**src/rtl/mips_alu_md_pkg.sv**
```systemverilog
// rtl/mips_alu_md_pkg.sv - opcode and mul/div FSM encodings shared by the ALU slice
package mips_alu_pkg;

  localparam logic [3:0] ALU_AND   = 4'd0;
  localparam logic [3:0] ALU_OR    = 4'd1;
  localparam logic [3:0] ALU_ADD   = 4'd2;
  localparam logic [3:0] ALU_XOR   = 4'd3;
  localparam logic [3:0] ALU_SLL   = 4'd4;
  localparam logic [3:0] ALU_SRL   = 4'd5;
  localparam logic [3:0] ALU_SUB   = 4'd6;
  localparam logic [3:0] ALU_SLT   = 4'd7;
  localparam logic [3:0] ALU_SLTU  = 4'd8;
  localparam logic [3:0] ALU_SRA   = 4'd9;
  localparam logic [3:0] ALU_MULT  = 4'd10;
  localparam logic [3:0] ALU_MULTU = 4'd11;
  localparam logic [3:0] ALU_NOR   = 4'd12;
  localparam logic [3:0] ALU_DIV   = 4'd13;
  localparam logic [3:0] ALU_DIVU  = 4'd14;
  localparam logic [3:0] ALU_MFHL  = 4'd15;

  typedef enum logic [1:0] {
    ST_IDLE  = 2'd0,
    ST_BUSY  = 2'd1,
    ST_FIXUP = 2'd2
  } md_state_e;

  function automatic logic is_muldiv(input logic [3:0] op);
    return (op == ALU_MULT) || (op == ALU_MULTU) || (op == ALU_DIV) || (op == ALU_DIVU);
  endfunction

endpackage

```
**src/rtl/mips_alu_md_if.sv**
```systemverilog
// rtl/mips_alu_md_if.sv - EX-stage request/result bundle between pipeline and ALU
interface mips_alu_md_if #(parameter int WIDTH = 32);
  logic             in_valid;
  logic             in_ready;
  logic [3:0]       alu_ctrl;
  logic [WIDTH-1:0] in1;
  logic [WIDTH-1:0] in2;
  logic             out_valid;
  logic [WIDTH-1:0] alu_out;
  logic             zero;
  logic             cout;
  logic             ovf;
  logic [WIDTH-1:0] hi;
  logic [WIDTH-1:0] lo;

  modport master (
    output in_valid, alu_ctrl, in1, in2,
    input  in_ready, out_valid, alu_out, zero, cout, ovf, hi, lo
  );

  modport slave (
    input  in_valid, alu_ctrl, in1, in2,
    output in_ready, out_valid, alu_out, zero, cout, ovf, hi, lo
  );
endinterface

```
**src/rtl/mips_alu_md_muldiv_iter.sv**
```systemverilog
// rtl/mips_alu_md_muldiv_iter.sv - radix-2 multiply / restoring divide engine
module mips_muldiv_iter
  import mips_alu_pkg::*;
#(
  parameter int WIDTH = 32
) (
  input  logic             clk,
  input  logic             rst_n,
  input  logic             start_i,
  input  logic             is_div_i,
  input  logic             is_signed_i,
  input  logic [WIDTH-1:0] a_i,
  input  logic [WIDTH-1:0] b_i,
  output logic             idle_o,
  output logic             done_o,
  output logic [WIDTH-1:0] hi_o,
  output logic [WIDTH-1:0] lo_o
);

  localparam int CW = $clog2(WIDTH) + 1;

  md_state_e          state_q, state_d;
  logic [CW-1:0]      cnt_q;
  logic [2*WIDTH-1:0] acc_q, step_acc, prod;
  logic [WIDTH-1:0]   divisor_q, dividend_q;
  logic               div_q, neg_res_q, neg_rem_q, div0_q;
  logic               a_neg, b_neg, div_ge;
  logic [WIDTH:0]     mul_sum, div_shift;
  logic [WIDTH-1:0]   div_trial, quo, rem;

  assign a_neg = is_signed_i & a_i[WIDTH-1];
  assign b_neg = is_signed_i & b_i[WIDTH-1];

  always_ff @(posedge clk or negedge rst_n) begin
    if (!rst_n) state_q <= ST_IDLE;
    else        state_q <= state_d;
  end

  always_comb begin
    state_d = state_q;
    case (state_q)
      ST_IDLE:  if (start_i) state_d = ST_BUSY;
      ST_BUSY:  if (cnt_q == CW'(1)) state_d = ST_FIXUP;
      ST_FIXUP: state_d = ST_IDLE;
      default:  state_d = ST_IDLE;
    endcase
  end

  always_comb begin
    idle_o = (state_q == ST_IDLE);
    done_o = (state_q == ST_BUSY) && (cnt_q == CW'(1));
  end

  always_ff @(posedge clk or negedge rst_n) begin
    if (!rst_n) begin
      cnt_q      <= '0;
      acc_q      <= '0;
      divisor_q  <= '0;
      dividend_q <= '0;
      div_q      <= 1'b0;
      neg_res_q  <= 1'b0;
      neg_rem_q  <= 1'b0;
      div0_q     <= 1'b0;
    end else if (start_i && (state_q == ST_IDLE)) begin
      cnt_q      <= CW'(WIDTH);
      acc_q      <= {{WIDTH{1'b0}}, (a_neg ? -a_i : a_i)};
      divisor_q  <= b_neg ? -b_i : b_i;
      dividend_q <= a_i;
      div_q      <= is_div_i;
      neg_res_q  <= a_neg ^ b_neg;
      neg_rem_q  <= a_neg;
      div0_q     <= is_div_i && (b_i == '0);
    end else if (state_q == ST_BUSY) begin
      cnt_q <= cnt_q - CW'(1);
      acc_q <= step_acc;
    end
  end

  // The sign fixup is applied to the final step's value, so hi/lo land in the
  // top's registers on the edge that enters FIXUP and are presented during it.
  always_comb begin
    mul_sum   = {1'b0, acc_q[2*WIDTH-1:WIDTH]} + (acc_q[0] ? {1'b0, divisor_q} : '0);
    div_shift = {acc_q[2*WIDTH-1:WIDTH], acc_q[WIDTH-1]};
    div_ge    = div_shift >= {1'b0, divisor_q};
    div_trial = div_shift[WIDTH-1:0] - divisor_q;
    if (div_q) step_acc = {(div_ge ? div_trial : div_shift[WIDTH-1:0]), acc_q[WIDTH-2:0], div_ge};
    else       step_acc = {mul_sum, acc_q[WIDTH-1:1]};
    prod = neg_res_q ? -step_acc : step_acc;
    quo  = step_acc[WIDTH-1:0];
    rem  = step_acc[2*WIDTH-1:WIDTH];
    if (!div_q) begin
      hi_o = prod[2*WIDTH-1:WIDTH];
      lo_o = prod[WIDTH-1:0];
    end else if (div0_q) begin
      hi_o = dividend_q;
      lo_o = '1;
    end else begin
      hi_o = neg_rem_q ? -rem : rem;
      lo_o = neg_res_q ? -quo : quo;
    end
  end

endmodule

```
**src/rtl/mips_alu_md.sv**
```systemverilog
// rtl/mips_alu_md.sv - registered EX-stage ALU with iterative mul/div into HI/LO
module mips_alu_md
  import mips_alu_pkg::*;
#(
  parameter int WIDTH = 32,
  parameter int SHW   = $clog2(WIDTH)
) (
  input logic          clk,
  input logic          rst_n,
  mips_alu_md_if.slave bus
);

  logic             accept, md_start, md_idle, md_done, add_ovf, sub_ovf;
  logic [3:0]       op;
  logic [WIDTH-1:0] a, b, res, diff, md_hi, md_lo;
  logic [WIDTH:0]   sum;
  logic [SHW-1:0]   shamt;

  logic             out_valid_q, out_valid_d, zero_q, zero_d, cout_q, cout_d, ovf_q, ovf_d;
  logic [WIDTH-1:0] alu_out_q, alu_out_d, hi_q, hi_d, lo_q, lo_d;

  assign op       = bus.alu_ctrl;
  assign a        = bus.in1;
  assign b        = bus.in2;
  assign shamt    = a[SHW-1:0];
  assign accept   = bus.in_valid && md_idle;
  assign md_start = accept && is_muldiv(op);

  mips_muldiv_iter #(.WIDTH(WIDTH)) u_md (
    .clk         (clk),
    .rst_n       (rst_n),
    .start_i     (md_start),
    .is_div_i    ((op == ALU_DIV) || (op == ALU_DIVU)),
    .is_signed_i ((op == ALU_MULT) || (op == ALU_DIV)),
    .a_i         (a),
    .b_i         (b),
    .idle_o      (md_idle),
    .done_o      (md_done),
    .hi_o        (md_hi),
    .lo_o        (md_lo)
  );

  always_comb begin
    sum     = {1'b0, a} + {1'b0, b};
    diff    = a - b;
    add_ovf = (a[WIDTH-1] == b[WIDTH-1]) && (sum[WIDTH-1] != a[WIDTH-1]);
    sub_ovf = (a[WIDTH-1] != b[WIDTH-1]) && (diff[WIDTH-1] != a[WIDTH-1]);
    case (op)
      ALU_AND:  res = a & b;
      ALU_OR:   res = a | b;
      ALU_ADD:  res = sum[WIDTH-1:0];
      ALU_XOR:  res = a ^ b;
      ALU_SLL:  res = b << shamt;
      ALU_SRL:  res = b >> shamt;
      ALU_SUB:  res = diff;
      ALU_SLT:  res = {{(WIDTH-1){1'b0}}, ($signed(a) < $signed(b))};
      ALU_SLTU: res = {{(WIDTH-1){1'b0}}, (a < b)};
      ALU_SRA:  res = $signed(b) >>> shamt;
      ALU_NOR:  res = ~(a | b);
      ALU_MFHL: res = b[0] ? hi_q : lo_q;
      default:  res = '0;
    endcase
  end

  always_comb begin
    out_valid_d = 1'b0;
    alu_out_d   = alu_out_q;
    zero_d      = zero_q;
    cout_d      = cout_q;
    ovf_d       = ovf_q;
    hi_d        = hi_q;
    lo_d        = lo_q;
    if (md_done) begin
      out_valid_d = 1'b1;
      alu_out_d   = md_lo;
      zero_d      = (md_lo == '0);
      cout_d      = 1'b0;
      ovf_d       = 1'b0;
      hi_d        = md_hi;
      lo_d        = md_lo;
    end else if (accept && !is_muldiv(op)) begin
      out_valid_d = 1'b1;
      alu_out_d   = res;
      zero_d      = (res == '0);
      cout_d      = (op == ALU_ADD) && sum[WIDTH];
      ovf_d       = ((op == ALU_ADD) && add_ovf) || ((op == ALU_SUB) && sub_ovf);
    end
  end

  always_ff @(posedge clk or negedge rst_n) begin
    if (!rst_n) begin
      out_valid_q <= 1'b0;
      alu_out_q   <= '0;
      zero_q      <= 1'b1;
      cout_q      <= 1'b0;
      ovf_q       <= 1'b0;
      hi_q        <= '0;
      lo_q        <= '0;
    end else begin
      out_valid_q <= out_valid_d;
      alu_out_q   <= alu_out_d;
      zero_q      <= zero_d;
      cout_q      <= cout_d;
      ovf_q       <= ovf_d;
      hi_q        <= hi_d;
      lo_q        <= lo_d;
    end
  end

  assign bus.in_ready  = md_idle;
  assign bus.out_valid = out_valid_q;
  assign bus.alu_out   = alu_out_q;
  assign bus.zero      = zero_q;
  assign bus.cout      = cout_q;
  assign bus.ovf       = ovf_q;
  assign bus.hi        = hi_q;
  assign bus.lo        = lo_q;

endmodule

```
**src/flat_wrapper.sv**
```systemverilog
// flat-port wrapper written by rule: the top's interface ports become plain ports
module mips_alu_md_flat import mips_alu_pkg::*;
#(
  parameter int WIDTH = 32,
  parameter int SHW   = $clog2(WIDTH)
)
  (clk, rst_n, bus_in_valid, bus_alu_ctrl, bus_in1, bus_in2, bus_in_ready, bus_out_valid, bus_alu_out, bus_zero, bus_cout, bus_ovf, bus_hi, bus_lo);
  mips_alu_md_if #(.WIDTH(WIDTH)) bus_i ();
  input logic clk;
  input logic rst_n;
  input wire logic [$bits(bus_i.in_valid)-1:0] bus_in_valid;
  input wire logic [$bits(bus_i.alu_ctrl)-1:0] bus_alu_ctrl;
  input wire logic [$bits(bus_i.in1)-1:0] bus_in1;
  input wire logic [$bits(bus_i.in2)-1:0] bus_in2;
  output wire logic [$bits(bus_i.in_ready)-1:0] bus_in_ready;
  output wire logic [$bits(bus_i.out_valid)-1:0] bus_out_valid;
  output wire logic [$bits(bus_i.alu_out)-1:0] bus_alu_out;
  output wire logic [$bits(bus_i.zero)-1:0] bus_zero;
  output wire logic [$bits(bus_i.cout)-1:0] bus_cout;
  output wire logic [$bits(bus_i.ovf)-1:0] bus_ovf;
  output wire logic [$bits(bus_i.hi)-1:0] bus_hi;
  output wire logic [$bits(bus_i.lo)-1:0] bus_lo;
  assign bus_i.in_valid = bus_in_valid;
  assign bus_i.alu_ctrl = bus_alu_ctrl;
  assign bus_i.in1 = bus_in1;
  assign bus_i.in2 = bus_in2;
  assign bus_in_ready = bus_i.in_ready;
  assign bus_out_valid = bus_i.out_valid;
  assign bus_alu_out = bus_i.alu_out;
  assign bus_zero = bus_i.zero;
  assign bus_cout = bus_i.cout;
  assign bus_ovf = bus_i.ovf;
  assign bus_hi = bus_i.hi;
  assign bus_lo = bus_i.lo;
  mips_alu_md #(.WIDTH(WIDTH), .SHW(SHW)) u_core (.clk(clk), .rst_n(rst_n), .bus(bus_i));
endmodule
```
**config.mk**
```make
export PLATFORM = ihp-sg13g2
export DESIGN_NAME = mips_alu_md_flat
export DESIGN_NICKNAME = d
export VERILOG_FILES = /design/src/rtl/mips_alu_md_pkg.sv /design/src/rtl/mips_alu_md_if.sv /design/src/rtl/mips_alu_md_muldiv_iter.sv /design/src/rtl/mips_alu_md.sv /design/src/flat_wrapper.sv
export SDC_FILE = /design/constraint.sdc
export NUM_CORES = 1
export LEC_CHECK = 0
export BUFFER_PORTS_ARGS = -buffer_cell sg13g2_buf_4
export CORE_ASPECT_RATIO = 1.4
export CORE_MARGIN = 35
export CORE_UTILIZATION = 23
export CTS_CLUSTER_SIZE = 7
export DETAILED_ROUTE_END_ITERATION = 6
export SYNTH_ARGS = -nofsm -noshare
export SYNTH_HDL_FRONTEND = slang
export SYNTH_HIERARCHICAL = 1
export SYNTH_SLANG_ARGS = --single-unit
```
**constraint.sdc**
```tcl
create_clock -name clk -period 5.1 [get_ports clk]
set_input_delay 1.275 -clock clk [delete_from_list [all_inputs] [get_ports clk]]
set_output_delay 1.275 -clock clk [all_outputs]
set_load 0.1 [all_outputs]
```
==> metrics <==
Seq cells post-synth 240; top sig layer Metal5; Hold Crit Start u_core/u_md/dividend_q[2]$_DFFE_PN0P_; synthesized area 56400 sq um; CP max FO 8; Fin Hold WS 284 ps; Horiz. Die Dim 489 microns; final worst slack 487 ps; Min Clock Period, post-route 4610 ps; hold path depth 2; post-CTS setup buffer count 0; vias in the first global route 32600; GRT Total Usage 7.44%; total negative slack 0 ps; drt first pass iters 6; Ports 172; count leader, synth o21ai_1; Root Buffer buf_16; post-cts resize count 0; # port buffers 171; crit path launch type input port; Via Count 36300; # hold bufs at CTS 0; Leak 11.7 uW; Clock Skew 13.8 ps; worst reg2reg startpoint u_core/u_md/acc_q[34]$_DFFE_PN0P_; Synth area leader dfrbpq_1; Synth top area share 20.8%; top cells by area, synth dfrbpq_1 (21%), o21ai_1 (8.5%), mux2_1 (7.2%), nand2_1 (6.4%), buf_1 (5.0%); Rel. slew slack 68.8%; worst slack, placed 336 ps; post-DP HPWL 164000 microns; drt via density 7.71; Reg clk slew, reported paths 30 ps; Synth Net Count 4619; Hold Crit Class reg -> reg; Metal4 WL 27400 microns; H-Tree Depth 3; initial antenna violation count 4; internal reg-to-reg setup slack 660 ps; final setup fails 0; fin crit share 90.5%; Num CTS Buffers 44; die area 320000 sq um; clk buf depth 3; Site Rows 154; PD cells 269 nW/um^2; Routed WL 193000 microns; nature of the critical path endpoint flip-flop; Final Net Count 4774; most instantiated cells after synthesis o21ai_1 (530), nand2_1 (501), buf_1 (386), nor2_1 (346), a21oi_1 (287); DRT antenna net count 0; total power draw 15900 uW; # diodes 0; clk sinks 240; FF-to-FF End u_core/bus.hi[22]$_DFFE_PN0P_; slowest CP cell nor4_1; Final Hold Vio Count 0; Worst-Skew Late Latency 290 ps; CP Class in -> reg; WP data required 5250 ps; worst ir drop on vdd 11.7 mV; status finished clean; wire length per cell 40.9 microns; post-synthesis sequential area ratio 20.8%; syn_area_per_cell 12.4 sq um; largest net degree at the start of global routing 9; first-pass GRT wire length 270000 microns; max-fanout violation count 0; RSZ-0062 raised after global routing no; worst slew pin tran 782 ps; fmax 217 MHz; Worst Path Arrival 4770 ps; P&R area growth vs syn 5.10%; Max-Cap Viols 0; die height 656 microns; CP peak stage delay 350 ps; GRT Residual Overflow 0; Cells after Synth 4548; gpl congestion 0.660; synth unique cells 41; fraction of layout cells with a size suffix above 1 6.27%; CP cell instances buf_4 -> buf_1 -> buf_1 -> mux2_1 -> and2_1 -> a22oi_1 -> o21ai_1 -> a22oi_1 -> a22oi_1 -> nor4_1 -> and4_1 -> nand4_1 -> nor4_1 -> nand4_1 -> nor4_1 -> and4_1 -> a21oi_2; Metal2 Wirelength 88700 microns; Synth Warn # 5; main flop type after synthesis dfrbpq_1; CTS tree done; Worst Hold End u_core/u_md/dividend_q[2]$_DFFE_PN0P_; depth of the worst register-to-register path 21; DRT iter0 DRCs 4248; Well Taps 0; initial core utilization 23.2%; Residual DRC 0; fin. max-slew vios 0; area of the core 243000 sq um; Metal3 wire length 75600 microns
-- power breakdown --
| part | total (uW) | switching, uW | internal (uW) |
|---|---|---|---|
| sequential | 4240 | 532 | 3710 |
| clock | 2110 | 680 | 1420 |
| combinational | 9570 | 6270 | 3300 |
| total | 15900 | 7480 | 8430 |
-- worst max-delay path by stage --
stage | from | cells after the start | to | slack, ps
2_1_floorplan | bus_in1[0] | 17 | u_core/bus.zero$_DFFE_PN1P_ | 1420
3_3_place_gp | bus_in1[0] | 17 | u_core/bus.zero$_DFFE_PN1P_ | 360
3_5_place_dp | bus_in1[0] | 16 | u_core/bus.zero$_DFFE_PN1P_ | 340
4_1_cts | bus_in1[0] | 16 | u_core/bus.zero$_DFFE_PN1P_ | 680
5_1_grt | u_core/u_md/divisor_q[2]$_DFFE_PN0P_ | 21 | u_core/bus.hi[22]$_DFFE_PN0P_ | 370
6_report | bus_in1[0] | 17 | u_core/bus.zero$_DFFE_PN1P_ | 490
-- through the flow --
| stage | util [%] | area, sq um | instances |
|---|---|---|---|
| finish | 24.4 | 59300 | 4707 |
| global route | 24.4 | 59300 | 4707 |
| CTS | 24.4 | 59300 | 4707 |
| detailed placement | 23.4 | 57000 | 4657 |
| global placement | 23.4 | 57000 | 4657 |
| floorplan | - | 56400 | 4548 |
-- state kept, by name, indices dropped and copies added (netlist names) --
register                flops
u_core/bus.alu_out         32
u_core/bus.cout             1
u_core/bus.hi              32
u_core/bus.lo              32
u_core/bus.out_valid        1
u_core/bus.ovf              1
u_core/bus.zero             1
u_core/u_md/acc_q          64
u_core/u_md/cnt_q           6
u_core/u_md/div0_q          1
u_core/u_md/div_q           1
u_core/u_md/dividend_q     32
u_core/u_md/divisor_q      32
u_core/u_md/neg_rem_q       1
u_core/u_md/neg_res_q       1
u_core/u_md/state_q         2
-- per-layer routing --
| metal | global-route usage, % | up-vias |
|---|---|---|
| Metal5 | 0.00423 | - |
| Metal4 | 1.84 | 170 |
| Metal3 | 10.4 | 2859 |
| Metal2 | 18.4 | 17000 |
| Metal1 | - | 16300 |
-- layout by cell type (no fill, tap or decap), types with 15 or more instances in the layout --
cell      Yosys  routed
a21o_1       74      74
a21oi_1     287     287
a221oi_1    138     138
a22oi_1     101     101
and2_1       84      84
and3_1       37      37
and4_1       27      27
buf_1       386     534
buf_16        3      50
buf_4        80     171
dfrbpq_1    240     240
inv_1       193     193
mux2_1      223     223
mux4_1       55      55
nand2_1     501     501
nand2b_1    148     148
nand3_1     163     163
nand3b_1     37      37
nand4_1      73      73
nor2_1      346     346
nor2b_1      86      86
nor3_1      104     104
nor4_1       67      67
nor4_2       15      15
o21ai_1     530     530
or2_1        58      58
or3_1        32      32
or4_1        21      21
xnor2_1     157     157
xor2_1       96      96
-- cell type report --
type | count | area (sq um)
clock buffers | 50 | 2270
fillers | 17200 | 184000
inverters | 202 | 1120
multi-input cells | 3498 | 37700
flip-flops and latches | 240 | 11800
repair buffers | 717 | 6470
-- worst max-delay path, delay by kind of cell --
kind / cells / cell delay (ps)
AND/OR/NAND/NOR: 8 / 1870
AO/OA/AOI/OAI: 5 / 690
buffers and inverters: 3 / 610
multiplexers: 1 / 280
-- cells by family (layout without fill, tap and decap cells) --
logic type,count (synthesis),in the layout,synth area share (%)
AO/OA/AOI/OAI,1138,1138,20.5
XOR/XNOR,253,253,6.51
buffers and inverters,810,969,12.4
flip-flops,240,240,20.8
multiplexers,278,278,10.9
AND/OR/NAND/NOR,1829,1829,28.9
Power figures use the tool's default switching activity.
